### src/rtl/bcd_pkg.sv
// Shared types and constants for the sequential binary-to-BCD converter.
// The pow10 helper is used at elaboration to check that D digits can hold every input value.
package bcd_pkg;

  typedef enum logic [1:0] {
    IDLE = 2'd0,
    CONV = 2'd1,
    DONE = 2'd2
  } state_t;

  localparam int DIG_W = 4;
  localparam logic [DIG_W-1:0] ADJ_UMBRAL = 4'd5;
  localparam logic [DIG_W-1:0] ADJ_SUMA   = 4'd3;

  function automatic longint unsigned pow10(input int d);
    longint unsigned r;
    r = 1;
    for (int i = 0; i < d; i++) r = r * 10;
    return r;
  endfunction

endpackage

### src/rtl/bcd_ajuste_digito.sv
// Double-dabble digit correction applied before each shift.
// Adds 3 to a 4-bit BCD digit that is 5 or greater.
module bcd_ajuste_digito
  import bcd_pkg::*;
(
  input  logic [DIG_W-1:0] digito,
  output logic [DIG_W-1:0] ajustado
);

  assign ajustado = (digito >= ADJ_UMBRAL) ? digito + ADJ_SUMA : digito;

endmodule

### src/rtl/bin_a_bcd_secuencial.sv
// Sequential binary-to-BCD converter (shift-and-add-3, one input bit per clock).
// bcd is registered and changes only on the edge that enters DONE.
module bin_a_bcd_secuencial
  import bcd_pkg::*;
#(
  parameter int N = 4,
  parameter int D = 2
) (
  input  logic             clk,
  input  logic             rst,
  input  logic [N-1:0]     bin,
  input  logic             start,
  output logic [4*D-1:0]   bcd,
  output logic [3:0]       unidades,
  output logic [3:0]       decenas,
  output logic             busy,
  output logic             done
);

  localparam int SR_W  = DIG_W * D + N;
  localparam int CNT_W = $clog2(N + 1);

  if (pow10(D) <= (64'd1 << N) - 64'd1) begin : g_d_insuficiente
    $error("bin_a_bcd_secuencial: D=%0d digits cannot represent 2^%0d-1", D, N);
  end

  state_t           state, state_next;
  logic [SR_W-1:0]  shreg;
  logic [SR_W-1:0]  adj;
  logic [SR_W-1:0]  shifted;
  logic [CNT_W-1:0] cnt;
  logic             load;
  logic             shift;
  logic             fin;

  // Every digit of the BCD field, including the top one, is corrected before the shift.
  for (genvar i = 0; i < D; i++) begin : g_dig
    bcd_ajuste_digito u_ajuste (
      .digito   (shreg[N + DIG_W*i +: DIG_W]),
      .ajustado (adj[N + DIG_W*i +: DIG_W])
    );
  end

  assign adj[N-1:0] = shreg[N-1:0];
  assign shifted    = adj << 1;

  always_ff @(posedge clk) begin
    if (rst) state <= IDLE;
    else     state <= state_next;
  end

  always_comb begin
    state_next = state;
    load       = 1'b0;
    shift      = 1'b0;
    fin        = 1'b0;
    busy       = 1'b0;
    done       = 1'b0;
    case (state)
      IDLE: begin
        if (start) begin
          load       = 1'b1;
          state_next = CONV;
        end
      end
      CONV: begin
        busy  = 1'b1;
        shift = 1'b1;
        if (cnt == CNT_W'(1)) begin
          fin        = 1'b1;
          state_next = DONE;
        end
      end
      DONE: begin
        done = 1'b1;
        if (start) begin
          load       = 1'b1;
          state_next = CONV;
        end else begin
          state_next = IDLE;
        end
      end
      default: state_next = IDLE;
    endcase
  end

  // The result register is loaded from the post-shift value so it is valid in the DONE cycle.
  always_ff @(posedge clk) begin
    if (rst) begin
      shreg <= '0;
      cnt   <= '0;
      bcd   <= '0;
    end else if (load) begin
      shreg <= {{(DIG_W*D){1'b0}}, bin};
      cnt   <= CNT_W'(N);
    end else if (shift) begin
      shreg <= shifted;
      cnt   <= cnt - CNT_W'(1);
      if (fin) bcd <= shifted[SR_W-1:N];
    end
  end

  assign unidades = bcd[3:0];

  if (D >= 2) begin : g_decenas
    assign decenas = bcd[7:4];
  end else begin : g_sin_decenas
    assign decenas = 4'd0;
  end

endmodule

### config.mk
export PLATFORM = ihp-sg13g2
export DESIGN_NAME = bin_a_bcd_secuencial
export DESIGN_NICKNAME = d
export VERILOG_FILES = /design/src/rtl/bcd_pkg.sv /design/src/rtl/bcd_ajuste_digito.sv /design/src/rtl/bin_a_bcd_secuencial.sv
export SDC_FILE = /design/constraint.sdc
export NUM_CORES = 1
export LEC_CHECK = 0
export ABC_AREA = 1
export BUFFER_PORTS_ARGS = -buffer_cell sg13g2_buf_2
export CORE_ASPECT_RATIO = 1.5
export CORE_MARGIN = 20
export CORE_UTILIZATION = 40
export DETAILED_ROUTE_END_ITERATION = 10
export PLACE_DENSITY_LB_ADDON = 0.1
export SLEW_MARGIN = 0
export SYNTH_ARGS = -nofsm -noshare
export SYNTH_HDL_FRONTEND = slang
export SYNTH_SLANG_ARGS = --single-unit
### constraint.sdc
create_clock -name clk -period 1.2 [get_ports clk]
set_clock_uncertainty 0.05 [all_clocks]
set_input_delay 0.18 -clock clk [delete_from_list [all_inputs] [get_ports clk]]
set_output_delay 0.18 -clock clk [all_outputs]
set_load 0.02 [all_outputs]
==> results of run 1 <==
[flip-flops by register name, indices dropped and copies added, names as in the netlist]
| register | count |
|---|---|
| bcd | 8 |
| cnt | 3 |
| shreg | 12 |
| state | 2 |
[cell families after synthesis]
group,count (synthesis)
simple gates,51
compound gates,38
buf+inv,37
flops,25
xor+xnor,4
other cells,1
[cell usage in the layout, fill, tap and decap left out, drive strengths merged]
cell type,n
nand4,1
a22oi,1
tiehi,25
nand3,3
nor2b,12
xnor2,4
nand2b,2
nor3,6
nor2,21
a21oi,19
dfrbpq,25
inv,28
nand2,5
buf,34
o21ai,18
and3,1
[critical path, cell delays in order (launching register included)]
cell and delay (ns):
dfrbpq_1 0.24, inv_4 0.04, nor2_2 0.10, buf_1 0.17, buf_2 0.13
[metrics by stage]
stage | power [mW] | setup WS [ns] | instance area, um2
finish | 1.72 | 0.0939 | 2750
global route | 1.79 | 0.0305 | 2750
CTS | 1.73 | 0.0770 | 2750
detailed placement | 1.39 | 0.175 | 2670
global placement | 1.39 | 0.223 | 2670
floorplan | 1.34 | 0.362 | 2500
[layout make-up]
cell class	instances	area share
Inverter	25	0.0567
Timing Repair Buffer	29	0.0929
Clock inverter	3	0.00593
Multi-Input combinational cell	93	0.308
Clock buffer	5	0.0264
Tie cell	25	0.0659
Sequential cell	25	0.445
[power groups by stage]
stage | combinational (mW) | sequential (mW) | clock [mW]
global placement | 0.168 | 1.22 | 0
CTS | 0.170 | 1.20 | 0.360
finish | 0.168 | 1.20 | 0.345
global route | 0.192 | 1.20 | 0.391
detailed placement | 0.169 | 1.22 | 0
floorplan | 0.123 | 1.22 | 0
[worst paths after layout]
kind | start | endpoint | cells after the start
setup / recovery | state[0] | busy | 4
hold / removal | bin[2] | shreg[2] | 3
setup reg to reg | state[0] | bcd[2] | 6
hold reg to reg | bcd[0] | bcd[0] | 2
[per-layer routing]
| metal | up-vias | global-route usage |
|---|---|---|
| Metal1 | 584 | - |
| Metal2 | 412 | 0.112 |
| Metal3 | 4 | 0.0625 |
| Metal4 | 0 | 0 |
| Metal5 | - | 0 |
==> metrics.md, run 1 <==
| Metric | Value |
|---|---|
| Fin crit share | `0.922` |
| Max_slew headroom | `0.921` |
| Dominant cell by count in the synthesized netlist | `dfrbpq_1` |
| Setup crit end kind | `output port` |
| I/O Buffers | `24` |
| Unique cell type count in the Yosys netlist | `22` |
| Fill count | `between 300 and 400` |
| DP Cell Count | `197` |
| CTS Sinks | `25` |
| Final HPWL DP | `between 3 and 4 mm` |
| Hold slack final | `0.108 ns` |
| Simple-gate share of the synthesized area | `0.190` |
| Worst-case vdd ir drop | `0.00688 V` |
| Mux contribution to synthesized area | `0` |
| Diode count | `0` |
| Syn Area/Cell | `around 15 um2` |
| Post-synthesis register bit count | `25` |
| Register area | `about 1200 um2` |
| Global Route Usage Sum | `0.0417` |
| Final #Nets | `211` |
| WL Metal2 | `around 2.2 mm` |
| Ys Warns | `1` |
| P_int | `1.41 mW` |
| Highest clock rate | `between 900 and 1000 MHz` |
| Final hold vios | `0` |
| Data arrival, critical path | `slightly below 0.9 ns` |
| Setup TNS | `0 ns` |
| Xor/xnor cell area share of the yosys netlist | `0.0249` |
| FP Rows | `24` |
| Die height | `133 um` |
| Slew @ Worst Pin | `about 0.20 ns` |
| Synth cell count leaders | `25 x dfrbpq_1, 20 x inv_1, 19 x a21oi_1` |
| Area grow syn2layout | `18.2%` |
| GPL Wtd Cong | `between 0.4 and 0.5` |
| Grt ovf | `0` |
| Final min period | `1.11 ns` |
| Flop pwr share | `0.701` |
| Type of the most critical hold path | `input pin to flop` |
| Cells after Synth | `156` |
| Slew Viols, Final | `0` |
| Sequential-to-total area share from yosys stat | `0.526` |
| Worst Setup Start Kind | `flop` |
| Final setup fails | `0` |
| Num CTS Buffers | `5` |
| Post-CTS Setup Bufs | `0` |
| IO Pins | `25` |
| Post-synth design cell area | `approximately 2300 um2` |
| Via density per instance | `4.88` |
| Max-cap viol count | `0` |
| Multi-input gate area | `approximately 850 um2` |
| Post-synthesis compound-gate area fraction | `0.149` |
| First-pass GRT wire length | `about 6.1 mm` |
| Switch share | `0.181` |
| Initial antenna violation count | `0` |
| Pleak | `around 190 nW` |
| Later-pin clock latency in the skew report | `roughly 0.20 ns` |
| Gate power share | `0.098` |
| Iter 0 DRT Violations | `60` |
| Die X | `roughly 100 um` |
| Die area | `between 10000 and 15000 um2` |
| Total wire length | `approximately 3.8 mm` |
| Post-synth top area share | `0.526` |
| Clock slew seen by the registers of the worst setup and hold paths | `~0.050 ns` |
| Main combinational cell family by area after synthesis | `simple AND/OR/NAND/NOR gates` |
| Cell taking the most area after synthesis | `dfrbpq_1` |
| Fraction of layout cells with a size suffix above 1 | `0.200` |
| Via count | `~1.0k` |
| PD cells | `between 600 and 700 nW/um2` |
| Metal4 Wirelength | `about 14 um` |
| Max-fanout violation count | `0` |
| Synth area leaders | `dfrbpq_1 53%, a21oi_1 7.4%, o21ai_1 7.0%` |
| Starting Density | `0.415` |
| Drt pass-1 iters | `4` |
| # resized after CTS | `0` |
| Switching power | `approximately 310 uW` |
| Worst setup path category | `flop to output port` |
| # hold bufs at CTS | `0` |
| Final core utilization | `0.490` |
| Clock Tree Root | `buf_4` |
| Largest net degree at the start of global routing | `9` |
| CTS HTree Levels | `2` |
| CTS tree | `done` |
| DRC Markers | `0` |
| Routed wl Metal3 | `1.59 mm` |
| Outcome | `complete, no violations` |
| Clock network power share | `0.201` |
| Core Footprint | `5620 um2` |
| Clock Path Buffers | `2` |
| Avg WL per Cell | `18.6 um` |
| Post-DRT Antenna Nets | `0` |
| Vias in the first global route | `1068` |
| R2r setup slk | `about 0.17 ns` |
| Worst Path Max Fanout | `5` |
| Ys flop type | `dfrbpq_1` |
| Tap Count | `0` |
| Required time of the critical path | `a little under 1 ns` |
| RSZ-0062 raised after global routing | `false` |
| Final Instance Count excl. Fillers | `approximately 210` |
| Max layer used | `Metal4` |
Power figures use the tool's default switching activity.
==> inputs of run 2 (changes only) <==
--- a/config.mk
+++ b/config.mk
@@ -10,8 +10,10 @@
 export CORE_ASPECT_RATIO = 1.5
 export CORE_MARGIN = 20
 export CORE_UTILIZATION = 40
+export CTS_BUF_LIST = sg13g2_buf_8
 export DETAILED_ROUTE_END_ITERATION = 10
 export PLACE_DENSITY_LB_ADDON = 0.1
+export SETUP_SLACK_MARGIN = 0.15
 export SLEW_MARGIN = 0
 export SYNTH_ARGS = -nofsm -noshare
 export SYNTH_HDL_FRONTEND = slang
==> metrics.md, run 2 (same netlist as run 1, synthesis figures left out) <==
| Metric | Value |
|---|---|
| Outcome | `complete, no violations` |
| Setup crit end | `busy` |
| Worst Setup Start Kind | `flop` |
| Crit path max-delay cell type | `dfrbpq_2` |
| Crit path buf inv count | `3` |
| Most frequent cells in the layout | `27 x buf_2, 25 x tiehi, 23 x inv_1, 23 x dfrbpq_1, 19 x a21oi_1` |
| Required time of the critical path | `0.97 ns` |
| Worst setup path startpoint | `state[0]` |
| Most common cell type on the critical path | `buf_2` |
| Setup TNS | `0 ns` |
| DRC Markers | `0` |
| IO Pins | `25` |
| Num CTS Buffers | `5` |
| Max-fanout violation count | `0` |
| Final HPWL DP | `3.05 mm` |
| Total wire length | `approximately 3.8 mm` |
| Slew Viols, Final | `0` |
| CP cell instances | `inv_4, nor2_2, buf_2, buf_2` |
| Clock Path Buffers | `2` |
| RR Startpoint | `state[0]` |
| Max_slew headroom | `0.921` |
| Largest regs | `shreg x12, bcd x8, cnt x3` |
| Via count | `1026` |
| Worst-case vdd ir drop | `~0.0024 V` |
| Clock slew seen by the registers of the worst setup and hold paths | `approximately 0.030 ns` |
| Die height | `133 um` |
| FP Rows | `24` |
| Final WS setup | `0.224 ns` |
| Later-pin clock latency in the skew report | `0.14 ns` |
| Tap Count | `0` |
| GPL Wtd Cong | `approximately 0.49` |
| First-pass GRT wire length | `between 6 and 7 mm` |
| DP Cell Count | `between 150 and 200` |
| RSZ-0062 raised after global routing | `false` |
| Setup Slack @ Placement | `about 0.18 ns` |
| I/O Buffers | `24` |
| Most common cell after layout, fill and taps aside | `buf_2` |
| Largest net degree at the start of global routing | `9` |
| Die area | `between 10000 and 15000 um2` |
| Avg WL per Cell | `around 18 um` |
| Pleak | `~180 nW` |
| Final setup fails | `0` |
| Clock Tree Root | `buf_8` |
| Area grow syn2layout | `21.7%` |
| CTS HTree Levels | `2` |
| Iter 0 DRT Violations | `53` |
| Fraction of layout cells with a size suffix above 1 | `0.215` |
| CTS tree | `done` |
| Max reg flops | `12` |
| R2R depth | `6` |
| Post-DRT Antenna Nets | `0` |
| Vias in the first global route | `between 1k and 1.5k` |
| Largest reg by FF count | `shreg` |
| Final #Nets | `215` |
| # hold bufs at CTS | `0` |
| Via density per instance | `just under 5` |
| Highest clock rate | `approximately 1000 MHz` |
| Worst setup path category | `flop to output port` |
| Setup crit end kind | `output port` |
| Global Route Usage Sum | `0.0418` |
| CP delay by family, top | `buffers and inverters` |
| Final Instance Count excl. Fillers | `209` |
| Data arrival, critical path | `~0.75 ns` |
| Core Footprint | `roughly 5600 um2` |
| Fin crit share | `0.814` |
| FF-to-FF End | `shreg[2]` |
| CTS Sinks | `25` |
| Diode count | `0` |
| Type of the most critical hold path | `input pin to flop` |
| Grt ovf | `0` |
| Final hold vios | `0` |
| Number of stages on the worst setup path | `4` |
| Slew @ Worst Pin | `0.197 ns` |
| R2r setup slk | `approximately 0.23 ns` |
| Die X | `~100 um` |
| Final min period | `roughly 0.98 ns` |
| Initial antenna violation count | `0` |
| PD cells | `~670 nW/um2` |
| Max-cap viol count | `0` |
| Drt pass-1 iters | `4` |
| Slowest cell delay on critical path | `~0.21 ns` |
| Starting Density | `0.415` |
| Worst Path Max Fanout | `5` |
==> run 2: changes by cell type in the layout (fill, tap and decap cells not counted) <==
cell / previous run / this run
dfrbpq_2: 0 / 2
buf_8: 0 / 5
buf_1: 4 / 6
buf_4: 5 / 0
buf_2: 25 / 27
dfrbpq_1: 25 / 23
==> run 2: layout make-up <==
type | count | area (um2)
clock inverters | 3 | 16.3
repair buffers | 33 | 288
flip-flops and latches | 25 | 1230
tie cells | 25 | 181
fillers | 343 | 2780
clock buffers | 5 | 118
inverters | 25 | 156
multi-input cells | 93 | 847
==> run 2: routing by layer <==
metal | global-route usage | vias to the layer above | wire length, um
Metal3 | 0.0625 | 16 | 1560
Metal1 | - | 594 | -
Metal4 | 0 | 0 | 41
Metal2 | 0.112 | 416 | 2210
Metal5 | 0 | - | 0
==> run 2: tightest hold or removal path, delay by kind of cell <==
| family | cells | cell delay [ns] |
|---|---|---|
| buffers and inverters | 1 | 0.06 |
| AO/OA/AOI/OAI | 1 | 0.05 |
| AND/OR/NAND/NOR | 1 | 0.03 |
==> run 2: repair_timing <==
action,in CTS,in global routing
hold endpoints to repair,0,0
setup endpoints to repair,1,7
gates resized for setup,1,3
setup buffers,0,4
==> run 2: report_power, final <==
group	switching [mW]	internal, mW
clock network	0.208	0.315
logic	0.106	0.0650
registers	0.0219	1.19
==> run 2: how the worst min path moves through the flow <==
stage,cells past startpoint,slack (ns),start,end
2_1_floorplan,2,0.23,cnt[1],cnt[1]
3_3_place_gp,2,0.25,bcd[0],bcd[0]
3_5_place_dp,2,0.25,cnt[1],cnt[1]
4_1_cts,3,0.16,bin[3],shreg[3]
5_1_grt,3,0.16,bin[3],shreg[3]
6_report,3,0.16,bin[2],shreg[2]
==> run 2: stage by stage <==
stage | hold WS [ns] | power (mW) | utilization | instance area, um2
5_1_grt | 0.160 | 1.97 | 0.505 | 2840
2_1_floorplan | 0.225 | 1.34 | - | 2500
3_3_place_gp | 0.247 | 1.39 | 0.474 | 2670
6_report | 0.162 | 1.90 | 0.505 | 2840
4_1_cts | 0.157 | 1.92 | 0.499 | 2800
3_5_place_dp | 0.248 | 1.39 | 0.474 | 2670
==> inputs of run 3 (changes only) <==
--- a/config.mk
+++ b/config.mk
@@ -5,7 +5,7 @@
 export SDC_FILE = /design/constraint.sdc
 export NUM_CORES = 1
 export LEC_CHECK = 0
-export ABC_AREA = 1
+export ABC_AREA = 0
 export BUFFER_PORTS_ARGS = -buffer_cell sg13g2_buf_2
 export CORE_ASPECT_RATIO = 1.5
 export CORE_MARGIN = 20
==> constraint.sdc (replaced) <==
create_clock -name clk -period 0.9 [get_ports clk]
set_clock_uncertainty 0.05 [all_clocks]
set_input_delay 0.135 -clock clk [delete_from_list [all_inputs] [get_ports clk]]
set_output_delay 0.135 -clock clk [all_outputs]
set_load 0.02 [all_outputs]
==> metrics.md, run 3 <==
| Metric | Value |
|---|---|
| Outcome | `complete, no violations` |
| Main combinational cell family by area after synthesis | `simple AND/OR/NAND/NOR gates` |
| Most common cell type on the critical path | `nand2b_1` |
| PD cells | `~790 nW/um2` |
| GPL Wtd Cong | `0.501` |
| Slowest cell delay on critical path | `approximately 0.20 ns` |
| Global Route Usage Sum | `0.0451` |
| Dominant cell by count in the synthesized netlist | `nor2_1` |
| Via count | `about 1.1k` |
| DRC Markers | `0` |
| Highest clock rate | `approximately 1100 MHz` |
| Worst Setup Start Kind | `flop` |
| Post-DRT Antenna Nets | `0` |
| Setup Slack @ Placement | `-0.0482 ns` |
| CP cell instances | `buf_1, nand2b_1, nand2b_1, buf_8, nor3_1` |
| Ys flop type | `dfrbpq_1` |
| I/O Buffers | `24` |
| Final min period | `between 0.8 and 0.9 ns` |
| Cells after Synth | `around 150` |
| Worst Path Max Fanout | `8` |
| Max reg flops | `12` |
| Final WS setup | `~0.0026 ns` |
| Clock slew seen by the registers of the worst setup and hold paths | `about 0.030 ns` |
| First-pass GRT wire length | `around 7 mm` |
| GR Util Metal3 | `0.0658` |
| DP Cell Count | `200` |
| Starting Density | `0.423` |
| # hold bufs at CTS | `0` |
| Fraction of layout cells with a size suffix above 1 | `0.326` |
| Synth area leaders | `dfrbpq_1 51%, nor2_1 9.3%, nor3_1 6.0%` |
| Post-synth design cell area | `~2400 um2` |
| Required time of the critical path | `about 0.86 ns` |
| Core Footprint | `approximately 5700 um2` |
| Max-cap viol count | `0` |
| Fin crit share | `0.997` |
| Hold slack final | `about 0.095 ns` |
| CTS HTree Levels | `2` |
| Synth cell count leaders | `31 x nor2_1, 25 x dfrbpq_1, 16 x nor3_1` |
| Slew @ Worst Pin | `between 0.15 and 0.2 ns` |
| Iter 0 DRT Violations | `77` |
| Drt pass-1 iters | `4` |
| Total wire length | `roughly 4.3 mm` |
| Num CTS Buffers | `5` |
| Final hold vios | `0` |
| IO Pins | `25` |
| Syn Area/Cell | `between 15 and 20 um2` |
| CP delay by family, top | `simple AND/OR/NAND/NOR gates` |
| Xor/xnor cell area share of the yosys netlist | `0.0240` |
| Slew Viols, Final | `0` |
| Initial antenna violation count | `0` |
| Tap Count | `0` |
| Diode count | `0` |
| Pleak | `about 170 nW` |
| Die area | `approximately 14000 um2` |
| FP Rows | `24` |
| Final #Nets | `227` |
| Final setup fails | `0` |
| Clock Path Buffers | `2` |
| Crit path buf inv count | `2` |
| Most common cell after layout, fill and taps aside | `buf_2` |
| Avg WL per Cell | `19.5 um` |
| Clock Tree Root | `buf_8` |
| Largest reg by FF count | `shreg` |
| Simple-gate share of the synthesized area | `0.286` |
| Final HPWL DP | `~3.4 mm` |
| Die height | `between 100 and 150 um` |
| Worst setup path category | `flop to flop` |
| Grt ovf | `0` |
| CTS tree | `done` |
| GRT busiest layer | `Metal2` |
| Post-synthesis register bit count | `25` |
| CTS Sinks | `25` |
| Vias in the first global route | `1142` |
| Post-synthesis compound-gate area fraction | `0.0826` |
| Ys Warns | `1` |
| Via density per instance | `5.08` |
| Type of the most critical hold path | `input pin to flop` |
| Setup crit end kind | `flop` |
| Mux contribution to synthesized area | `0.0301` |
| Post-synth top area share | `0.507` |
| Area grow syn2layout | `35.9%` |
| Die X | `a little over 100 um` |
| Unique cell type count in the Yosys netlist | `28` |
| RSZ-0062 raised after global routing | `true` |
| Largest regs | `shreg x12, bcd x8, cnt x3` |
| Max-fanout violation count | `0` |
| Data arrival, critical path | `0.86 ns` |
| Max_slew headroom | `0.929` |
| Later-pin clock latency in the skew report | `about 0.14 ns` |
| GRT Metal2 Usage | `0.123` |
| Most frequent cells in the layout | `29 x buf_2, 25 x nor2_1, 25 x tiehi` |
| Largest net degree at the start of global routing | `9` |
| Crit path max-delay cell type | `dfrbpq_2` |
| Worst-case vdd ir drop | `0.00438 V` |
| Sequential-to-total area share from yosys stat | `0.507` |
| Cell taking the most area after synthesis | `dfrbpq_1` |
| Final Instance Count excl. Fillers | `roughly 220` |
| GRT Metal4 Usage | `0` |
run 3: cell type report:
| cell class | instances | area, um2 |
|---|---|---|
| fillers | 324 | 2420 |
| flip-flops and latches | 25 | 1230 |
| multi-input cells | 102 | 1080 |
| repair buffers | 57 | 626 |
| tie cells | 25 | 181 |
| clock buffers | 5 | 118 |
| inverters | 4 | 27.2 |
| clock inverters | 3 | 16.3 |
run 3: where the power goes:
part / switching [mW] / internal, mW / total (mW)
Clock: 0.268 / 0.420 / 0.688
Sequential: 0.0292 / 1.57 / 1.60
Combinational: 0.152 / 0.158 / 0.309
run 3: worst reg2reg max path: cells and delay by family, from the launching register on:
family	cells	stage delay (ns)
buf+inv	2	0.22
flops	1	0.20
simple gates	3	0.30
run 3: repair_timing:
action / CTS / global route
setup endpoints to repair: 27 / 27
resized for setup: 14 / 14
setup buffers: 8 / 5
pin swaps: 2 / 1
run 3: path summary, 6_finish.rpt:
kind	to	startpoint	cells after the start	slack (ns)
worst min-delay path	cnt[2]	rst	2	0.1
worst max-delay path	shreg[8]	state[0]	5	0.003
worst max register to register	shreg[8]	state[0]	5	0.003
worst min register to register	bcd[1]	bcd[1]	2	0.26
run 3: kinds of logic (layout without fill, tap and decap cells):
family	after synthesis	count (layout)
flip-flops	25	25
XOR/XNOR	4	4
AO/OA/AOI/OAI	18	18
buffers and inverters	17	69
AND/OR/NAND/NOR	76	76
multiplexers	4	4
other	1	25
run 3: through the flow:
| step | power, mW | instance area (um2) | setup TNS [ns] | utilization |
|---|---|---|---|---|
| floorplan | 1.79 | 2620 | 0 | - |
| global placement | 1.85 | 2880 | 0 | 0.504 |
| detailed placement | 1.85 | 2880 | -0.0587 | 0.504 |
| CTS | 2.60 | 3170 | 0 | 0.555 |
| global route | 2.69 | 3280 | -0.594 | 0.575 |
| finish | 2.60 | 3280 | 0 | 0.575 |
run 3: metal layers:
metal | share of wire | vias up | routed length [um]
Metal3 | 0.40 | 6 | 1740
Metal2 | 0.58 | 484 | 2520
Metal5 | 0 | - | 0
Metal1 | - | 633 | -
Metal4 | 0.012 | 0 | 52
